--- src/rtl/alu_pkg.sv ---
// Shared op codes, FSM encoding and helpers for the execute-stage ALU.
package alu_pkg;

  localparam int XLEN = 32;
  localparam int SHW  = $clog2(XLEN);

  localparam logic [3:0] ALU_AND  = 4'b0000;
  localparam logic [3:0] ALU_OR   = 4'b0001;
  localparam logic [3:0] ALU_ADD  = 4'b0010;
  localparam logic [3:0] ALU_SUB  = 4'b0110;
  localparam logic [3:0] ALU_SLT  = 4'b0111;
  localparam logic [3:0] ALU_SLTU = 4'b1000;
  localparam logic [3:0] ALU_XOR  = 4'b1001;
  localparam logic [3:0] ALU_SLL  = 4'b1010;
  localparam logic [3:0] ALU_SRL  = 4'b1011;
  localparam logic [3:0] ALU_SRA  = 4'b1100;

  typedef enum logic [1:0] {
    S_IDLE  = 2'b00,
    S_SHIFT = 2'b01,
    S_DONE  = 2'b10
  } state_e;

  function automatic logic is_shift(input logic [3:0] code);
    return (code == ALU_SLL) || (code == ALU_SRL) || (code == ALU_SRA);
  endfunction

  // One-bit shift step; SRA replicates the sign bit.
  function automatic logic [XLEN-1:0] shift_one(input logic [3:0] code,
                                                input logic [XLEN-1:0] v);
    logic [XLEN-1:0] r;
    case (code)
      ALU_SLL: r = {v[XLEN-2:0], 1'b0};
      ALU_SRL: r = {1'b0, v[XLEN-1:1]};
      ALU_SRA: r = {v[XLEN-1], v[XLEN-1:1]};
      default: r = v;
    endcase
    return r;
  endfunction

endpackage

--- src/rtl/alu_shifter_iter.sv ---
// Iterative one-bit-per-cycle shifter. The first step is applied on load,
// so a shift of N takes N edges in total counting the load edge.
module alu_shifter_iter
  import alu_pkg::*;
(
  input  logic            clk_i,
  input  logic            rst_i,
  input  logic            load_i,
  input  logic            step_i,
  input  logic [3:0]      code_i,
  input  logic [XLEN-1:0] data_i,
  input  logic [SHW-1:0]  shamt_i,
  output logic [XLEN-1:0] first_o,
  output logic [XLEN-1:0] next_o,
  output logic            last_o
);

  localparam logic [SHW-1:0] CNT_ONE = {{(SHW-1){1'b0}}, 1'b1};

  logic [XLEN-1:0] work_q, work_d;
  logic [SHW-1:0]  cnt_q, cnt_d;
  logic [3:0]      code_q, code_d;

  assign first_o = shift_one(code_i, data_i);
  assign next_o  = shift_one(code_q, work_q);
  assign last_o  = (cnt_q == CNT_ONE);

  // Next-state for working register, remaining-step counter and op kind.
  always_comb begin
    work_d = work_q;
    cnt_d  = cnt_q;
    code_d = code_q;
    if (load_i) begin
      work_d = first_o;
      cnt_d  = shamt_i - CNT_ONE;
      code_d = code_i;
    end else if (step_i) begin
      work_d = next_o;
      cnt_d  = cnt_q - CNT_ONE;
    end else begin
      work_d = work_q;
    end
  end

  // Shifter state registers with synchronous reset.
  always_ff @(posedge clk_i) begin
    if (rst_i) begin
      work_q <= {XLEN{1'b0}};
      cnt_q  <= {SHW{1'b0}};
      code_q <= 4'b0000;
    end else begin
      work_q <= work_d;
      cnt_q  <= cnt_d;
      code_q <= code_d;
    end
  end

endmodule

--- src/rtl/alu_exec_unit.sv ---
// Execute-stage ALU: single-cycle logic/arith/compare ops, iterative shifts,
// valid/ready on both sides and registered result/zero/illegal.
module alu_exec_unit
  import alu_pkg::*;
(
  input  logic            clk,
  input  logic            rst,
  input  logic            in_valid,
  output logic            in_ready,
  input  logic [3:0]      alu_control,
  input  logic [XLEN-1:0] op_a,
  input  logic [XLEN-1:0] op_b,
  output logic            out_valid,
  input  logic            out_ready,
  output logic [XLEN-1:0] result,
  output logic            zero,
  output logic            illegal
);

  localparam logic [SHW-1:0] SHAMT_ONE = {{(SHW-1){1'b0}}, 1'b1};

  state_e          state_q, state_d;
  logic [XLEN-1:0] result_q, result_d;
  logic            zero_q, zero_d;
  logic            illegal_q, illegal_d;

  logic [XLEN-1:0] alu_res_s;
  logic            alu_ill_s;
  logic [SHW-1:0]  shamt_s;
  logic            accept_s;
  logic            shift_long_s;
  logic            sh_load_s;
  logic            sh_step_s;
  logic [XLEN-1:0] sh_first_s;
  logic [XLEN-1:0] sh_next_s;
  logic            sh_last_s;

  assign shamt_s      = op_b[SHW-1:0];
  // Ready depends only on state, out_ready and reset, never on in_valid.
  assign in_ready     = !rst && ((state_q == S_IDLE) || ((state_q == S_DONE) && out_ready));
  assign accept_s     = in_valid && in_ready;
  assign shift_long_s = is_shift(alu_control) && (shamt_s > SHAMT_ONE);

  assign out_valid = (state_q == S_DONE);
  assign result    = result_q;
  assign zero      = zero_q;
  assign illegal   = illegal_q;

  alu_shifter_iter u_shifter (
    .clk_i   (clk),
    .rst_i   (rst),
    .load_i  (sh_load_s),
    .step_i  (sh_step_s),
    .code_i  (alu_control),
    .data_i  (op_a),
    .shamt_i (shamt_s),
    .first_o (sh_first_s),
    .next_o  (sh_next_s),
    .last_o  (sh_last_s)
  );

  // Single-cycle datapath; shifts of 0 or 1 finish here without iterating.
  always_comb begin
    alu_res_s = {XLEN{1'b0}};
    alu_ill_s = 1'b0;
    case (alu_control)
      ALU_AND:  alu_res_s = op_a & op_b;
      ALU_OR:   alu_res_s = op_a | op_b;
      ALU_ADD:  alu_res_s = op_a + op_b;
      ALU_SUB:  alu_res_s = op_a - op_b;
      ALU_SLT:  alu_res_s = {{(XLEN-1){1'b0}}, ($signed(op_a) < $signed(op_b))};
      ALU_SLTU: alu_res_s = {{(XLEN-1){1'b0}}, (op_a < op_b)};
      ALU_XOR:  alu_res_s = op_a ^ op_b;
      ALU_SLL, ALU_SRL, ALU_SRA: begin
        if (shamt_s == {SHW{1'b0}}) begin
          alu_res_s = op_a;
        end else begin
          alu_res_s = sh_first_s;
        end
      end
      default: begin
        alu_res_s = {XLEN{1'b0}};
        alu_ill_s = 1'b1;
      end
    endcase
  end

  // FSM next state and output-register next values.
  always_comb begin
    state_d   = state_q;
    result_d  = result_q;
    zero_d    = zero_q;
    illegal_d = illegal_q;
    sh_load_s = 1'b0;
    sh_step_s = 1'b0;
    case (state_q)
      S_IDLE, S_DONE: begin
        if (accept_s) begin
          if (shift_long_s) begin
            sh_load_s = 1'b1;
            state_d   = S_SHIFT;
          end else begin
            state_d   = S_DONE;
            result_d  = alu_res_s;
            zero_d    = (alu_res_s == {XLEN{1'b0}});
            illegal_d = alu_ill_s;
          end
        end else if ((state_q == S_DONE) && out_ready) begin
          state_d = S_IDLE;
        end else begin
          state_d = state_q;
        end
      end
      S_SHIFT: begin
        sh_step_s = 1'b1;
        if (sh_last_s) begin
          state_d   = S_DONE;
          result_d  = sh_next_s;
          zero_d    = (sh_next_s == {XLEN{1'b0}});
          illegal_d = 1'b0;
        end else begin
          state_d = S_SHIFT;
        end
      end
      default: state_d = S_IDLE;
    endcase
  end

  // State and output registers with synchronous reset.
  always_ff @(posedge clk) begin
    if (rst) begin
      state_q   <= S_IDLE;
      result_q  <= {XLEN{1'b0}};
      zero_q    <= 1'b0;
      illegal_q <= 1'b0;
    end else begin
      state_q   <= state_d;
      result_q  <= result_d;
      zero_q    <= zero_d;
      illegal_q <= illegal_d;
    end
  end

endmodule

--- config.mk ---
export PLATFORM = asap7
export DESIGN_NAME = alu_exec_unit
export DESIGN_NICKNAME = d
export VERILOG_FILES = /design/src/rtl/alu_pkg.sv /design/src/rtl/alu_shifter_iter.sv /design/src/rtl/alu_exec_unit.sv
export SDC_FILE = /design/constraint.sdc
export NUM_CORES = 1
export LEC_CHECK = 0
export BUFFER_PORTS_ARGS = -buffer_cell BUFx2_ASAP7_75t_R
export CORE_MARGIN = 1.5
export CORE_UTILIZATION = 50
export CORNER = WC
export CTS_BUF_LIST = BUFx16f_ASAP7_75t_R
export CTS_CLUSTER_SIZE = 20
export DETAILED_ROUTE_END_ITERATION = 12
export GPL_TIMING_DRIVEN = 0
export PLACE_DENSITY = 0.7
export SETUP_SLACK_MARGIN = 50.0
export SLEW_MARGIN = 20
export SYNTH_ARGS = -nofsm -noshare
export SYNTH_HDL_FRONTEND = slang
export SYNTH_SLANG_ARGS = --single-unit
--- constraint.sdc ---
# times in ps, capacitances in fF
create_clock -name clk -period 1350 [get_ports clk]
set_clock_uncertainty 20 [all_clocks]
set_input_delay 270 -clock clk [delete_from_list [all_inputs] [get_ports clk]]
set_output_delay 270 -clock clk [all_outputs]
set_load 0.5 [all_outputs]
--- asap7_excerpts/config.mk ---
# From asap7/config.mk (excerpt)
# The design's config.mk overrides what is set with ?=.
export DONT_USE_CELLS          = *x1p*_ASAP7* *xp*_ASAP7*
export DONT_USE_CELLS          += SDF* ICG*
export IO_PLACER_H             ?= M4
export IO_PLACER_V             ?= M5
export MIN_ROUTING_LAYER       ?= M2
export MIN_CLK_ROUTING_LAYER   ?= M4
export MAX_ROUTING_LAYER       ?= M7
--- asap7_excerpts/tech.lef ---
# From asap7/lef/asap7_tech_1x_201209.lef (excerpt)
LAYER M2
  TYPE ROUTING ;
  DIRECTION HORIZONTAL ;
  WIDTH 0.018 ;
  PITCH 0.045 0.036 ;
END M2
LAYER M3
  TYPE ROUTING ;
  DIRECTION VERTICAL ;
  PITCH 0.036 ;
  WIDTH 0.018 ;
END M3
LAYER M4
  TYPE ROUTING ;
  DIRECTION HORIZONTAL ;
  PITCH 0.048 ;
  WIDTH 0.024 ;
END M4
LAYER M5
  TYPE ROUTING ;
  DIRECTION VERTICAL ;
  PITCH 0.048 ;
  WIDTH 0.024 ;
END M5
LAYER M6
  TYPE ROUTING ;
  DIRECTION HORIZONTAL ;
  PITCH 0.064 ;
  WIDTH 0.032 ;
END M6
LAYER M7
  TYPE ROUTING ;
  DIRECTION VERTICAL ;
  PITCH 0.064 ;
  WIDTH 0.032 ;
  TYPE ROUTING ;
  DIRECTION VERTICAL ;
END M7
# From asap7/lef/asap7sc7p5t_28_R_1x_220121a.lef (excerpt)
SITE asap7sc7p5t
  CLASS CORE ;
  SIZE 0.054 BY 0.270 ;
END asap7sc7p5t
--- asap7_excerpts/setRC.tcl ---
# From asap7/setRC.tcl (excerpt)
# kohm/um and fF/um, for estimates until the routed wires are extracted.
set_layer_rc -layer M2 -resistance 4.62311E-02 -capacitance 1.84542E-01
set_layer_rc -layer M3 -resistance 3.63251E-02 -capacitance 1.53955E-01
set_layer_rc -layer M4 -resistance 2.03083E-02 -capacitance 1.89434E-01
set_layer_rc -layer M5 -resistance 1.93005E-02 -capacitance 1.71593E-01
set_layer_rc -layer M6 -resistance 1.18619E-02 -capacitance 1.76146E-01
set_layer_rc -layer M7 -resistance 1.25311E-02 -capacitance 1.47030E-01
set_wire_rc -signal -resistance 3.23151E-02 -capacitance 1.73323E-01
set_wire_rc -clock -resistance 5.13971E-02 -capacitance 1.44549E-01
--- asap7_excerpts/cells.lib ---
/* Excerpt of the cell library that the flow read, with its values unchanged. It holds, for a
   selection of cell families, the type with the most instances after synthesis (run 1). Some cells
   of the worst setup path after layout (run 1) are included. Delay tables are given for some arcs
   of that path. Where several tables fit an arc's edges, the slowest sets its delay; tables that
   set no delay on this path are left out. All files have the units and conditions of the first.
   Everything else is left out. */
/* asap7/lib/NLDM/asap7sc7p5t_AO_RVT_SS_nldm_211120.lib.gz */
library (asap7sc7p5t_AO_RVT_SS_nldm_211120) {
  delay_model : table_lookup;
  capacitive_load_unit (1,ff);
  leakage_power_unit : "1pW";
  time_unit : "1ps";
  voltage_unit : "1V";
  nom_temperature : 100;
  nom_voltage : 0.63;
  operating_conditions (PVT_0P63V_100C) {
    process : 1;
    temperature : 100;
    voltage : 0.63;
  }
  lu_table_template (delay_template_7x7_x1) {
    variable_1 : input_net_transition;
    variable_2 : total_output_net_capacitance;
  }
  cell (AO21x1_ASAP7_75t_R) {
    area : 0.08748;
    leakage_power () {
      value : 1595.57;
    }
    pin (Y) {
      direction : output;
      function : "(A1 * A2) + (B)";
    }
    pin (A1) {
      direction : input;
      capacitance : 0.514506;
    }
    pin (A2) {
      direction : input;
      capacitance : 0.528252;
    }
    pin (B) {
      direction : input;
      capacitance : 0.529141;
    }
  }
  cell (AO31x2_ASAP7_75t_R) {
    area : 0.23328;
    pin (Y) {
      direction : output;
      function : "(A1 * A2 * A3) + (B)";
      timing () {
        related_pin : "B";
        timing_sense : positive_unate;
        timing_type : combinational;
        when : "(A1 * A2 * !A3)";
        cell_fall (delay_template_7x7_x1) {
          index_1 ("5, 10, 20, 40, 80, 160, 320");
          index_2 ("1.44, 2.88, 5.76, 11.52, 23.04, 46.08, 92.16");
          values ( \
            "29.2456, 33.9173, 41.8681, 56.3729, 84.5417, 140.464, 252.062", \
            "30.6393, 35.3106, 43.251, 57.7694, 85.9358, 141.86, 253.461", \
            "33.5773, 38.2375, 46.1895, 60.7202, 88.8931, 144.821, 256.425", \
            "39.8418, 44.4237, 52.3785, 66.928, 95.047, 151.058, 262.642", \
            "48.09, 52.9802, 61.1421, 75.9523, 104.159, 160.09, 271.703", \
            "58.0225, 63.141, 71.5586, 86.5014, 114.934, 171.129, 282.685", \
            "68.6781, 74.3543, 83.2257, 98.2, 126.577, 182.867, 294.834" \
          );
        }
      }
    }
    pin (A1) {
      direction : input;
      capacitance : 1.02485;
    }
    pin (A2) {
      direction : input;
      capacitance : 0.952211;
    }
    pin (A3) {
      direction : input;
      capacitance : 0.942882;
    }
    pin (B) {
      direction : input;
      capacitance : 0.85922;
    }
  }
}
/* asap7/lib/NLDM/asap7sc7p5t_INVBUF_RVT_SS_nldm_220122.lib.gz */
library (asap7sc7p5t_INVBUF_RVT_SS_nldm_211120) {
  lu_table_template (delay_template_7x7_x1) {
    variable_1 : input_net_transition;
    variable_2 : total_output_net_capacitance;
  }
  cell (BUFx2_ASAP7_75t_R) {
    area : 0.0729;
    leakage_power () {
      value : 1885.9;
    }
    pin (Y) {
      direction : output;
      function : "A";
    }
    pin (A) {
      direction : input;
      capacitance : 0.5065;
    }
  }
  cell (BUFx6f_ASAP7_75t_R) {
    area : 0.1458;
    pin (Y) {
      direction : output;
      function : "A";
      timing () {
        related_pin : "A";
        timing_sense : positive_unate;
        timing_type : combinational;
        cell_rise (delay_template_7x7_x1) {
          index_1 ("5, 10, 20, 40, 80, 160, 320");
          index_2 ("2.88, 5.76, 11.52, 23.04, 46.08, 92.16, 184.32");
          values ( \
            "20.5335, 24.3213, 31.0418, 43.7513, 68.6791, 118.332, 217.476", \
            "22.4354, 26.2877, 32.9521, 45.683, 70.6435, 120.283, 219.439", \
            "26.0903, 29.8465, 36.5101, 49.2132, 74.2049, 123.891, 223.056", \
            "32.6793, 36.4116, 43.1712, 55.8653, 80.8319, 130.511, 229.672", \
            "41.9632, 45.89, 52.7456, 65.4894, 90.5078, 140.126, 239.295", \
            "55.0518, 59.2984, 66.3618, 79.146, 104.113, 153.693, 252.871", \
            "72.2747, 77.3622, 84.9622, 97.9026, 122.668, 172.183, 271.924" \
          );
        }
      }
    }
    pin (A) {
      direction : input;
      capacitance : 1.11924;
    }
  }
}
/* asap7/lib/NLDM/asap7sc7p5t_SIMPLE_RVT_SS_nldm_211120.lib.gz */
library (asap7sc7p5t_SIMPLE_RVT_SS_nldm_211120) {
  lu_table_template (delay_template_7x7_x1) {
    variable_1 : input_net_transition;
    variable_2 : total_output_net_capacitance;
  }
  cell (AND2x2_ASAP7_75t_R) {
    area : 0.08748;
    leakage_power () {
      value : 2258.46;
    }
    pin (Y) {
      direction : output;
      function : "(A * B)";
    }
    pin (A) {
      direction : input;
      capacitance : 0.447496;
    }
    pin (B) {
      direction : input;
      capacitance : 0.490388;
    }
  }
  cell (MAJx2_ASAP7_75t_R) {
    area : 0.13122;
    pin (Y) {
      direction : output;
      function : "(A * B) + (A * C) + (B * C)";
      timing () {
        related_pin : "C";
        timing_sense : positive_unate;
        timing_type : combinational;
        when : "(!A * B)";
        cell_fall (delay_template_7x7_x1) {
          index_1 ("5, 10, 20, 40, 80, 160, 320");
          index_2 ("1.44, 2.88, 5.76, 11.52, 23.04, 46.08, 92.16");
          values ( \
            "40.892, 46.3358, 55.2101, 70.5393, 99.1305, 155.212, 266.898", \
            "42.5983, 48.054, 56.9269, 72.2497, 100.85, 156.93, 268.613", \
            "45.5792, 51.0205, 59.9099, 75.2304, 103.833, 159.921, 271.606", \
            "50.9122, 56.3438, 65.2047, 80.5372, 109.147, 165.239, 276.917", \
            "59.708, 65.3224, 74.3325, 89.5988, 118.186, 174.247, 285.928", \
            "71.9974, 77.8851, 87.4384, 103.326, 132.225, 188.419, 300.038", \
            "87.7974, 94.3095, 104.759, 121.036, 150.263, 206.916, 318.54" \
          );
        }
      }
    }
    pin (A) {
      direction : input;
      capacitance : 0.55588;
    }
    pin (B) {
      direction : input;
      capacitance : 1.04623;
    }
    pin (C) {
      direction : input;
      capacitance : 0.882621;
    }
  }
}
[Use of the excerpt's cells after synthesis (run 1)]
Cells by type
  AO21x1: count 224, total area 19.596 um^2
  BUFx2: count 166, total area 12.101 um^2
  AND2x2: count 147, total area 12.860 um^2
  MAJx2: count 46, total area 6.036 um^2
  AO31x2: count 13, total area 3.033 um^2
  BUFx6f: count 2, total area 0.292 um^2
  other types (35): count 1091, total area 134.223 um^2
  all cells: count 1689, total area 188.140 um^2

[Slew, load and delay along the final worst setup path (run 1)]
Extracted parasitics: loads include the wires, and delays are computed at the effective capacitance, not at the whole load.
Start of the path
  path type: in2reg
  arrival at the input port: 270.0 ps
Arc by arc
  BUFx2: arc A -> Y, edge in and out fall -> fall, input wire delay 0.1 ps, input transition 0.2 ps, load capacitance 1.03 fF, cell delay 24.8 ps, arrival at the output 294.8 ps
  BUFx2: arc A -> Y, edge in and out fall -> fall, input wire delay 0.1 ps, input transition 12.8 ps, load capacitance 8.41 fF, cell delay 48.6 ps, arrival at the output 343.4 ps
  XOR2x2: arc A -> Y, edge in and out fall -> fall, input wire delay 2.3 ps, input transition 52.4 ps, load capacitance 2.50 fF, cell delay 58.0 ps, arrival at the output 403.8 ps
  AO211x2: arc C -> Y, edge in and out fall -> fall, input wire delay 0.1 ps, input transition 24.7 ps, load capacitance 0.92 fF, cell delay 37.5 ps, arrival at the output 441.4 ps
  AO31x2: arc B -> Y, edge in and out fall -> fall, input wire delay 0.1 ps, input transition 14.2 ps, load capacitance 3.37 fF, cell delay 37.5 ps, arrival at the output 479.0 ps
  AND3x1: arc B -> Y, edge in and out fall -> fall, input wire delay 0.8 ps, input transition 24.7 ps, load capacitance 3.60 fF, cell delay 42.6 ps, arrival at the output 522.5 ps
  OA21x2: arc A1 -> Y, edge in and out fall -> fall, input wire delay 1.0 ps, input transition 43.1 ps, load capacitance 4.20 fF, cell delay 54.2 ps, arrival at the output 577.7 ps
  OA211x2: arc A1 -> Y, edge in and out fall -> fall, input wire delay 0.6 ps, input transition 32.9 ps, load capacitance 5.04 fF, cell delay 67.5 ps, arrival at the output 645.8 ps
  OA211x2: arc A1 -> Y, edge in and out fall -> fall, input wire delay 2.5 ps, input transition 45.7 ps, load capacitance 2.19 fF, cell delay 61.2 ps, arrival at the output 709.5 ps
  MAJx2: arc C -> Y, edge in and out fall -> fall, input wire delay 0.3 ps, input transition 28.4 ps, load capacitance 1.53 fF, cell delay 48.1 ps, arrival at the output 757.9 ps
  MAJx2: arc C -> Y, edge in and out fall -> fall, input wire delay 0.2 ps, input transition 19.7 ps, load capacitance 1.75 fF, cell delay 46.6 ps, arrival at the output 804.7 ps
  FAx1: arc A -> CON, edge in and out fall -> rise, input wire delay 0.1 ps, input transition 20.7 ps, load capacitance 2.17 fF, cell delay 52.5 ps, arrival at the output 857.4 ps
  INVx1: arc A -> Y, edge in and out rise -> fall, input wire delay 0.5 ps, input transition 93.1 ps, load capacitance 0.71 fF, cell delay 25.5 ps, arrival at the output 883.3 ps
  AND5x1: arc E -> Y, edge in and out fall -> fall, input wire delay 0.1 ps, input transition 27.3 ps, load capacitance 1.11 fF, cell delay 44.1 ps, arrival at the output 927.5 ps
  OR3x1: arc C -> Y, edge in and out fall -> fall, input wire delay 0.2 ps, input transition 17.8 ps, load capacitance 1.61 fF, cell delay 52.4 ps, arrival at the output 980.0 ps
  AOI21x1: arc B -> Y, edge in and out fall -> rise, input wire delay 0.2 ps, input transition 28.1 ps, load capacitance 2.53 fF, cell delay 33.6 ps, arrival at the output 1013.8 ps
  AND5x1: arc D -> Y, edge in and out rise -> rise, input wire delay 0.7 ps, input transition 50.9 ps, load capacitance 1.32 fF, cell delay 70.5 ps, arrival at the output 1085.0 ps
  OA21x2: arc A1 -> Y, edge in and out rise -> rise, input wire delay 0.1 ps, input transition 33.9 ps, load capacitance 0.58 fF, cell delay 36.3 ps, arrival at the output 1121.4 ps
  AND5x1: arc E -> Y, edge in and out rise -> rise, input wire delay 0.0 ps, input transition 13.7 ps, load capacitance 0.54 fF, cell delay 59.4 ps, arrival at the output 1180.8 ps
  AND5x1: arc D -> Y, edge in and out rise -> rise, input wire delay 0.0 ps, input transition 23.3 ps, load capacitance 1.24 fF, cell delay 65.2 ps, arrival at the output 1246.1 ps
  OA211x2: arc A2 -> Y, edge in and out rise -> rise, input wire delay 0.2 ps, input transition 33.3 ps, load capacitance 1.24 fF, cell delay 44.8 ps, arrival at the output 1291.1 ps
  BUFx6f: arc A -> Y, edge in and out rise -> rise, input wire delay 0.1 ps, input transition 21.0 ps, load capacitance 0.58 fF, cell delay 23.4 ps, arrival at the output 1314.6 ps
End of the path
  data arrival time: 1314.6 ps
  data required time: 1376.2 ps
  path slack: 61.5 ps

==> results of run 1 <==
[synthesized netlist by cell type, drive strengths merged]
master	number	area share, %
OA31	5	0.58
OA211	68	4.2
OR2	46	2.1
XOR2	30	2.6
AND3	58	2.7
OA222	33	3.1
AOI211	19	1.8
AO31	13	1.6
DFFHQN	77	12
OR3	37	1.7
XNOR2	31	2.6
AND5	11	0.68
AOI221	6	0.65
MAJ	46	3.2
AO221	49	3.8
BUF	168	6.6
AND2	147	6.8
AOI22	4	0.31
NOR2	70	3.3
AO22	24	1.7
NAND2	123	5.7
FA	3	0.33
AO33	1	0.077
AO211	7	0.87
INV	105	2.4
AOI21	36	2.2
OA21	88	4.8
AO222	10	0.93
OA22	30	2.3
OR5	4	0.25
OAI22	21	1.6
OAI21	21	1.3
OA221	4	0.50
NAND3	6	0.51
NOR3	4	0.34
AO32	22	1.4
AO21	224	10
OR4	14	0.76
AND4	24	1.3
[timing repair]
action,in CTS,in global routing
setup endpoints to repair,0,1
setup buffers,0,1
hold buffers,0,0
resized for setup,0,1
[layout by cell type, fill, tap and decap left out, types with 6 or more instances in the layout]
cell | synthesis | final
AND2x2 | 147 | 147
AND3x1 | 58 | 58
AND4x1 | 24 | 24
AND5x1 | 11 | 11
AO211x2 | 7 | 7
AO21x1 | 224 | 224
AO221x1 | 48 | 48
AO222x2 | 10 | 10
AO22x1 | 24 | 24
AO31x2 | 13 | 13
AO32x1 | 22 | 22
AOI211x1 | 19 | 19
AOI21x1 | 36 | 36
AOI221x1 | 6 | 6
BUFx16f | 0 | 11
BUFx2 | 166 | 246
DFFHQNx1 | 77 | 77
INVx1 | 105 | 105
MAJx2 | 46 | 46
NAND2x1 | 123 | 123
NAND3x1 | 6 | 6
NOR2x1 | 70 | 70
OA211x2 | 68 | 68
OA21x2 | 88 | 88
OA222x2 | 33 | 33
OA22x2 | 30 | 30
OAI21x1 | 21 | 21
OAI22x1 | 21 | 21
OR2x2 | 46 | 46
OR3x1 | 37 | 37
OR4x1 | 14 | 14
XNOR2x2 | 31 | 31
XOR2x2 | 30 | 30
[per-stage QoR]
stage | TNS [ps] | worst slack [ps] | cell area, um2
2_1_floorplan | 0 | 147 | 188
3_3_place_gp | -4.41 | -4.41 | 198
4_1_cts | 0 | 65.4 | 202
5_1_grt | 0 | 52.9 | 202
3_5_place_dp | -5.87 | -5.87 | 198
6_report | 0 | 61.5 | 202
[per-layer routing]
metal	up-vias	track usage, %	wire (um)
M7	-	0	0
M6	0	0	2
M5	4	3.53	232
M4	204	3.54	938
M3	1765	28.2	2900
M2	9622	32.3	2070
M1	6415	-	-
[power breakdown]
part / total [W] / switching (W) / internal, W / leakage (nW)
Combinational: 0.000114 / 0.0000604 / 0.0000519 / 2190
Sequential: 0.0000581 / 0.00000117 / 0.0000567 / 198
Clock: 0.0000685 / 0.0000239 / 0.0000445 / 82.4
[cell type report]
class	count	area, um2	area share [%]
Buffer	168	12.4	6.14
Clock buffer	11	3.53	1.75
Clock inverter	5	0.335	0.166
Inverter	105	4.61	2.28
Multi-Input combinational cell	1339	149	73.6
Sequential cell	77	22.5	11.1
Tap cell	142	4.14	2.05
Timing Repair Buffer	80	5.83	2.89
[state kept, by name, summed over array words and instances (netlist names)]
signal            flops
result               32
u_shifter.work_q     32
zero                  1
state_q               2
u_shifter.code_q      4
illegal               1
u_shifter.cnt_q       5
[worst paths after layout]
check,to,cells past startpoint
min,result[7],1
max reg2reg,zero,12
max,zero,22
min reg2reg,result[7],1
[cells by family after synthesis]
family	Yosys count	synth area share, %
AO/OA/AOI/OAI	685	44.1
XOR/XNOR	61	5.20
adder cells (fa/ha/maj)	49	3.53
buffers and inverters	273	9.03
flip-flops	77	11.9
AND/OR/NAND/NOR	544	26.2
==> qor.yml, run 1 <==
synth_cells: 1689
finalCriticalPeriod_ps: 1288
dp_cells: 1910
ys_warn_count: 1
maxCapViolations: 0
drt_iter0_drc: 485
core_area_um2: 371
ant_nets: 0
yosysSeqAreaShare_pct: 11.9
start_kind: "primary input"
gr-total-overflow: 0
cts_tree: "done"
cp_max_fo: 10
worst_pin_slew_ps: 131
peakVddDrop_v: 0.000895
ys_seq_elements: 77
drtPass1Iterations: 4
end_kind: "flip-flop"
grt_usage_pct: 14.0
h-tree-depth: 3
rsz0062_at_grt: "false"
fill_cells: 2082
max_stage_delay_ps: 71
grt_pass1_wl_mm: 8.92
cp_cell_sequence: "BUFx2, BUFx2, XOR2x2, AO211x2, AO31x2, AND3x1, OA21x2, OA211x2, OA211x2, MAJx2, MAJx2, FAx1, INVx1, AND5x1, OR3x1, AOI21x1, AND5x1, OA21x2, AND5x1, AND5x1, OA211x2, BUFx6f"
viasPerCell: 9.35
p_leak_nw: 2470
worstPathArrival_ps: 1315
max_freq_mhz: 776
hp-class: "reg -> reg"
area_growth_pct: 7.36
drcViolationCount: 0
cts_buffers: 9
routed_wirelength_mm: 6.14
crit_type: "in -> reg"
die_w_um: 22.4
setup_viol: 0
clock-sinks: 77
syn_area_um2: 188
route.vias.total: 18000
slew_headroom_pct: 59.1
post-route-util_pct: 54.5
stdcell_count: 1927
syn_nets: 1764
grt_max_degree: 14
path_buf_inv: 4
num_antenna_cells: 0
total_power_w: 0.000241
power_density_nw_per_um2: 1190
boundaryPins: 108
gp_congestion: 0.663
finalCritPeriodShare_pct: 95.4
cts_root_buffer: "BUFx16f"
required_ps: 1376
clk_pin_slew_ps: 16
hold_violations: 0
grt_pass1_vias: 15400
cp_slowest_cell: "AND5x1"
status: "completed"
fp.dieH_um: 22.4
dp_hpwl_mm: 4.97
portBuffers: 79
r2r-start: "u_shifter.code_q[1]"
ys_types: 41
clock_path_buffers: 2
worst_path_most_repeated_cell: "AND5x1"
drive_gt1_share_pct: 46.2
startpoint: "op_b[3]"
synth.avg_cell_area_um2: 0.111
start_util_pct: 50.8
num-nets-final: 1855
slew_violations: 0
rows: 71
dieArea_um2: 502
hp-start: "result[7]"
wl_per_cell_um: 3.19
insertion_delay_ps: 68
whs_ps: 65.6
path_delay_family: "compound AO/OA/AOI/OAI gates"
ff2ff_setup_slack_ps: 652
(Power assumes the default switching activity.)
==> run 2, diff against run 1 <==
--- a/config.mk
+++ b/config.mk
@@ -13,7 +13,7 @@
 export CTS_CLUSTER_SIZE = 20
 export DETAILED_ROUTE_END_ITERATION = 12
 export GPL_TIMING_DRIVEN = 0
-export PLACE_DENSITY = 0.7
+export PLACE_DENSITY = 0.73
 export SETUP_SLACK_MARGIN = 50.0
 export SLEW_MARGIN = 20
 export SYNTH_ARGS = -nofsm -noshare
==> constraint.sdc (replaced) <==
# times in ps, capacitances in fF
create_clock -name clk -period 1110 [get_ports clk]
set_clock_uncertainty 20 [all_clocks]
set_input_delay 222 -clock clk [delete_from_list [all_inputs] [get_ports clk]]
set_output_delay 222 -clock clk [all_outputs]
set_load 0.5 [all_outputs]
==> run 2 against run 1 <==
- the flow now finishes with violations (negative setup slack)
- die area unchanged
- wire length down 0.70%
- combinational power increased by 25%
- critical path depth unchanged
- non-clock buffer count grew 22
- setup slack lost 77 ps
- sequential share of layout area decreased by 0.20 points
- clock-buffer cell count decreased by 1
- register-to-register slack lost 240 ps
- total power rose by 21%
==> qor.yml, run 2 (synthesis gave the netlist of run 1 again) <==
required_ps: 1137
startpoint: "op_b[4]"
grt-busiest-layer: "M2"
routed_wirelength_mm: 6.10
wl_per_cell_um: 3.13
drtPass1Iterations: 4
area_growth_pct: 9.29
whs_ps: 66.5
worst_path_most_repeated_cell: "AND5x1"
dieArea_um2: 502
finalCritPeriodShare_pct: 101
h-tree-depth: 3
fill_cells: 2071
path_buf_inv: 4
drt_iter0_drc: 613
cp_slowest_cell: "AND5x1"
violations: "negative setup slack"
ff_latch_area_um2: 22.5
clock_path_buffers: 2
route.vias.total: 18300
slew_violations: 0
start_util_pct: 50.8
boundaryPins: 108
clk_pin_slew_ps: 16
grt_usage_pct: 13.8
power_density_nw_per_um2: 1420
slew_headroom_pct: 57.8
crit_type: "in -> reg"
m2_usage_pct: 31.6
hp-class: "reg -> reg"
dr_wl_m4_um: 970
rows: 71
wl_m2_mm: 1.99
layout_setup_ws_ps: -15.6
peakVddDrop_v: 0.00109
endpoint: "zero"
stdcell_count: 1949
status: "finished with violations"
setup_tns_ps: -15.6
gp_congestion: 0.662
layout_commonest_cell: "BUFx2"
multiInputGateArea_um2: 149
reg2regPathDepth: 12
grt_pass1_wl_mm: 8.85
die_w_um: 22.4
path_delay_family: "compound AO/OA/AOI/OAI gates"
dp_hpwl_mm: 4.91
num-nets-final: 1877
p_leak_nw: 2550
maxCapViolations: 0
cp_cell_sequence: "BUFx12f, BUFx12f, XOR2x2, AO211x2, AO31x2, AND3x4, OA21x2, OA211x2, OA211x2, MAJx2, MAJx2, FAx1, INVx1, AND5x1, OR3x1, AOI21x1, AND5x1, OA21x2, AND5x1, AND5x1, OA211x2, BUFx6f"
clock-sinks: 77
num_antenna_cells: 0
grt_max_degree: 14
drive_gt1_share_pct: 47.5
pre_cts_slack_ps: -150
hold_violations: 0
setup_viol: 1
r2r-start: "u_shifter.code_q[0]"
total_power_w: 0.000292
use_m4_pct: 3.73
cts_root_buffer: "BUFx16f"
cts_tree: "done"
core_area_um2: 371
ant_nets: 0
worstPathArrival_ps: 1153
grt_pass1_vias: 15300
crit_cells: 22
gr-total-overflow: 0
portBuffers: 79
insertion_delay_ps: 69
r2r-end: "zero"
fp.dieH_um: 22.4
end_kind: "flip-flop"
m3WireLength_mm: 2.93
viasPerCell: 9.40
cts_buffers: 9
m3_usage_pct: 28.4
worst_pin_slew_ps: 135
final_cell_mix: "240 x BUFx2, 224 x AO21x1, 147 x AND2x2"
ff2ff_setup_slack_ps: 416
max_freq_mhz: 888
cp_max_fo: 4
start_kind: "primary input"
rsz0062_at_grt: "true"
drcViolationCount: 0
max_stage_delay_ps: 65
dp_cells: 1910
finalCriticalPeriod_ps: 1126
==> run 2: changes by cell type in the layout (fill, tap and decap cells not counted), moves of 2 or more <==
cell	delta
INVx1	-10
BUFx3	+9
INVx2	+9
BUFx6f	+8
BUFx2	-6
BUFx4f	+6
BUFx12f	+5
INVx3	+2
==> run 2: through the flow <==
stage | util, % | area (um2)
final | 55.5 | 206
after global routing | 55.5 | 206
after CTS | 55.4 | 205
after detailed placement | 53.6 | 199
after global placement | 53.6 | 199
after floorplan | - | 189
==> run 2: routing by layer <==
layer | share of wire (%) | vias up
M1 | - | 6459
M6 | 0 | 0
M5 | 3.3 | 4
M7 | 0 | -
M3 | 48 | 1911
M4 | 16 | 228
M2 | 33 | 9710
==> run 2: where the power goes <==
part / leakage (nW) / switching [W] / internal, W / total [W]
Combinational: 2270 / 0.0000743 / 0.0000661 / 0.000143
Clock: 76.7 / 0.0000290 / 0.0000497 / 0.0000788
Sequential: 198 / 0.00000142 / 0.0000689 / 0.0000705
Total: 2550 / 0.000105 / 0.000185 / 0.000292
==> run 2: worst min path at each step <==
stage / startpoint / endpoint / slack, ps / cells past startpoint
2_1_floorplan: result[20] / result[20] / 62 / 1
3_3_place_gp: result[20] / result[20] / 65 / 1
3_5_place_dp: result[7] / result[7] / 67 / 1
4_1_cts: result[7] / result[7] / 67 / 1
5_1_grt: result[20] / result[20] / 73 / 1
6_report: result[20] / result[20] / 67 / 1
==> run 2: layout make-up <==
| class | count | area share (%) |
|---|---|---|
| buffer | 168 | 6.77 |
| clock buffer | 10 | 1.56 |
| clock inverter | 6 | 0.206 |
| inverter | 105 | 2.31 |
| multi-input combinational | 1339 | 72.4 |
| sequential | 77 | 10.9 |
| tap | 142 | 2.01 |
| timing repair buffer | 102 | 3.81 |
==> run 2: timing repair <==
item / 4_1_cts / 5_1_grt
hold buffers: 0 / 0
gates resized for setup: 45 / 7
setup buffers: 21 / 2
pin swaps: 15 / 8
setup endpoints to repair: 1 / 1
==> run 3, diff against run 2 <==
--- a/config.mk
+++ b/config.mk
@@ -19,3 +19,4 @@
 export SYNTH_ARGS = -nofsm -noshare
 export SYNTH_HDL_FRONTEND = slang
 export SYNTH_SLANG_ARGS = --single-unit
+export TNS_END_PERCENT = 30
==> constraint.sdc (replaced) <==
# times in ps, capacitances in fF
create_clock -name clk -period 1110 [get_ports clk]
set_clock_uncertainty 20 [all_clocks]
set_input_delay 166.5 -clock clk [delete_from_list [all_inputs] [get_ports clk]]
set_output_delay 166.5 -clock clk [all_outputs]
set_load 0.5 [all_outputs]
==> run 3 against run 2 <==
- setup slack gained 46 ps
- the flow now finishes without violations
- sequential share of layout area barely moved
- via count is 1.2% lower
- sequential cell count did not move
==> qor.yml, run 3 (synthesis gave the netlist of run 1 again) <==
wl_m2_mm: 1.98
wl_per_cell_um: 3.11
clock-sinks: 77
crit_type: "in -> reg"
max_freq_mhz: 926
clk_pin_slew_ps: 16
slew_headroom_pct: 57.0
routed_wirelength_mm: 6.07
h-tree-depth: 3
clock_path_buffers: 2
portBuffers: 79
start_kind: "primary input"
drt_iter0_drc: 529
setup_viol: 0
gr-total-overflow: 0
power_density_nw_per_um2: 1440
area_growth_pct: 9.42
viasPerCell: 9.26
end_kind: "flip-flop"
layout_commonest_cell: "BUFx2"
drtPass1Iterations: 4
hold_violations: 0
dp_hpwl_mm: 4.88
num_antenna_cells: 0
route.vias.total: 18100
cts_buffers: 9
fill_cells: 2072
rows: 71
cp_max_fo: 7
grt_usage_pct: 13.8
fp.dieH_um: 22.4
worst_pin_slew_ps: 137
dr_wl_m4_um: 985
finalCritPeriodShare_pct: 97.2
cts_tree: "done"
insertion_delay_ps: 67
slew_violations: 0
hp-class: "reg -> reg"
grt_pass1_vias: 15300
layout_setup_ws_ps: 30.6
cts_hold_buf: 0
required_ps: 1136
drive_gt1_share_pct: 47.6
maxCapViolations: 0
num-nets-final: 1882
post-route-util_pct: 55.5
worstPathArrival_ps: 1105
core_area_um2: 371
cts_root_buffer: "BUFx16f"
grt_pass1_wl_mm: 8.81
finalCriticalPeriod_ps: 1079
peakVddDrop_v: 0.00114
grt_max_degree: 14
start_util_pct: 50.8
gp_congestion: 0.689
boundaryPins: 108
final_cell_mix: "246 x BUFx2, 224 x AO21x1, 147 x AND2x2"
rsz0062_at_grt: "true"
pre_cts_slack_ps: -108
ant_nets: 0
dieArea_um2: 502
status: "completed"
drcViolationCount: 0
p_leak_nw: 2550
m3WireLength_mm: 2.90
die_w_um: 22.4
run 3: cell count changes in the layout (fill, tap and decap cells not counted), moves of 2 or more:
cell / before / now
BUFx2: 240 / 246
BUFx6f: 10 / 6
INVx1: 95 / 97
INVx3: 3 / 1
BUFx4f: 6 / 9
run 3: report_power, final:
group	leakage, nW	internal [W]	total, W	switching (W)
Combinational	2270	0.0000660	0.000143	0.0000743
Sequential	198	0.0000689	0.0000706	0.00000142
Clock	82.7	0.0000542	0.0000833	0.0000290
run 3: worst paths after layout:
path	start	to	slack, ps	cells after the start
max reg2reg	u_shifter.code_q[0]	zero	409	12
max	op_a[14]	zero	31	20
min reg2reg	result[7]	result[7]	66	1
min	result[7]	result[7]	66	1
run 3: critical path: stages:
cell	delay [ps]
BUFx2	35
XNOR2x2	70
NAND2x2	29
OR3x1	62
OR3x1	49
OA211x2	56
OA211x2	54
MAJx2	43
MAJx2	44
FAx1	53
INVx1	26
AND5x1	39
OR3x1	48
AOI21x1	34
AND5x1	68
OA21x2	36
AND5x1	59
AND5x1	61
OA211x2	45
BUFx6f	23
run 3: routing by layer:
layer,GRT usage (%),up-vias,share of wire (%)
M1,-,6469,-
M2,31.1,9607,33
M3,28.0,1818,48
M4,4.22,199,16
M5,3.30,2,3.5
M6,0,0,0
M7,0,-,0
run 3: cell type report:
| type | count | area (um2) | share of cell area (%) |
|---|---|---|---|
| Inverter | 105 | 4.71 | 2.29 |
| Buffer | 168 | 13.6 | 6.60 |
| Sequential cell | 77 | 22.5 | 10.9 |
| Clock inverter | 5 | 0.350 | 0.170 |
| Multi-Input combinational cell | 1339 | 149 | 72.3 |
| Tap cell | 142 | 4.14 | 2.01 |
| Timing Repair Buffer | 107 | 8.19 | 3.98 |
| Clock buffer | 11 | 3.53 | 1.71 |
run 3: stage by stage:
step / area, um2 / std cells / hold slack (ps) / setup TNS, ps / power [W]
after CTS: 205 / 1948 / 66.6 / 0 / 0.000293
after global placement: 198 / 1910 / 65.2 / -106 / 0.000207
after floorplan: 189 / 1689 / 62.5 / 0 / 0.000184
after detailed placement: 198 / 1910 / 65.7 / -108 / 0.000208
after global routing: 206 / 1954 / 69.6 / 0 / 0.000302
final: 206 / 1954 / 65.9 / 0 / 0.000296
run 3: repair_timing:
action | 4_1_cts | 5_1_grt
gates resized for setup | 42 | 6
pin swaps | 14 | 9
setup buffers | 22 | 6
endpoints found under the setup margin | 1 | 1
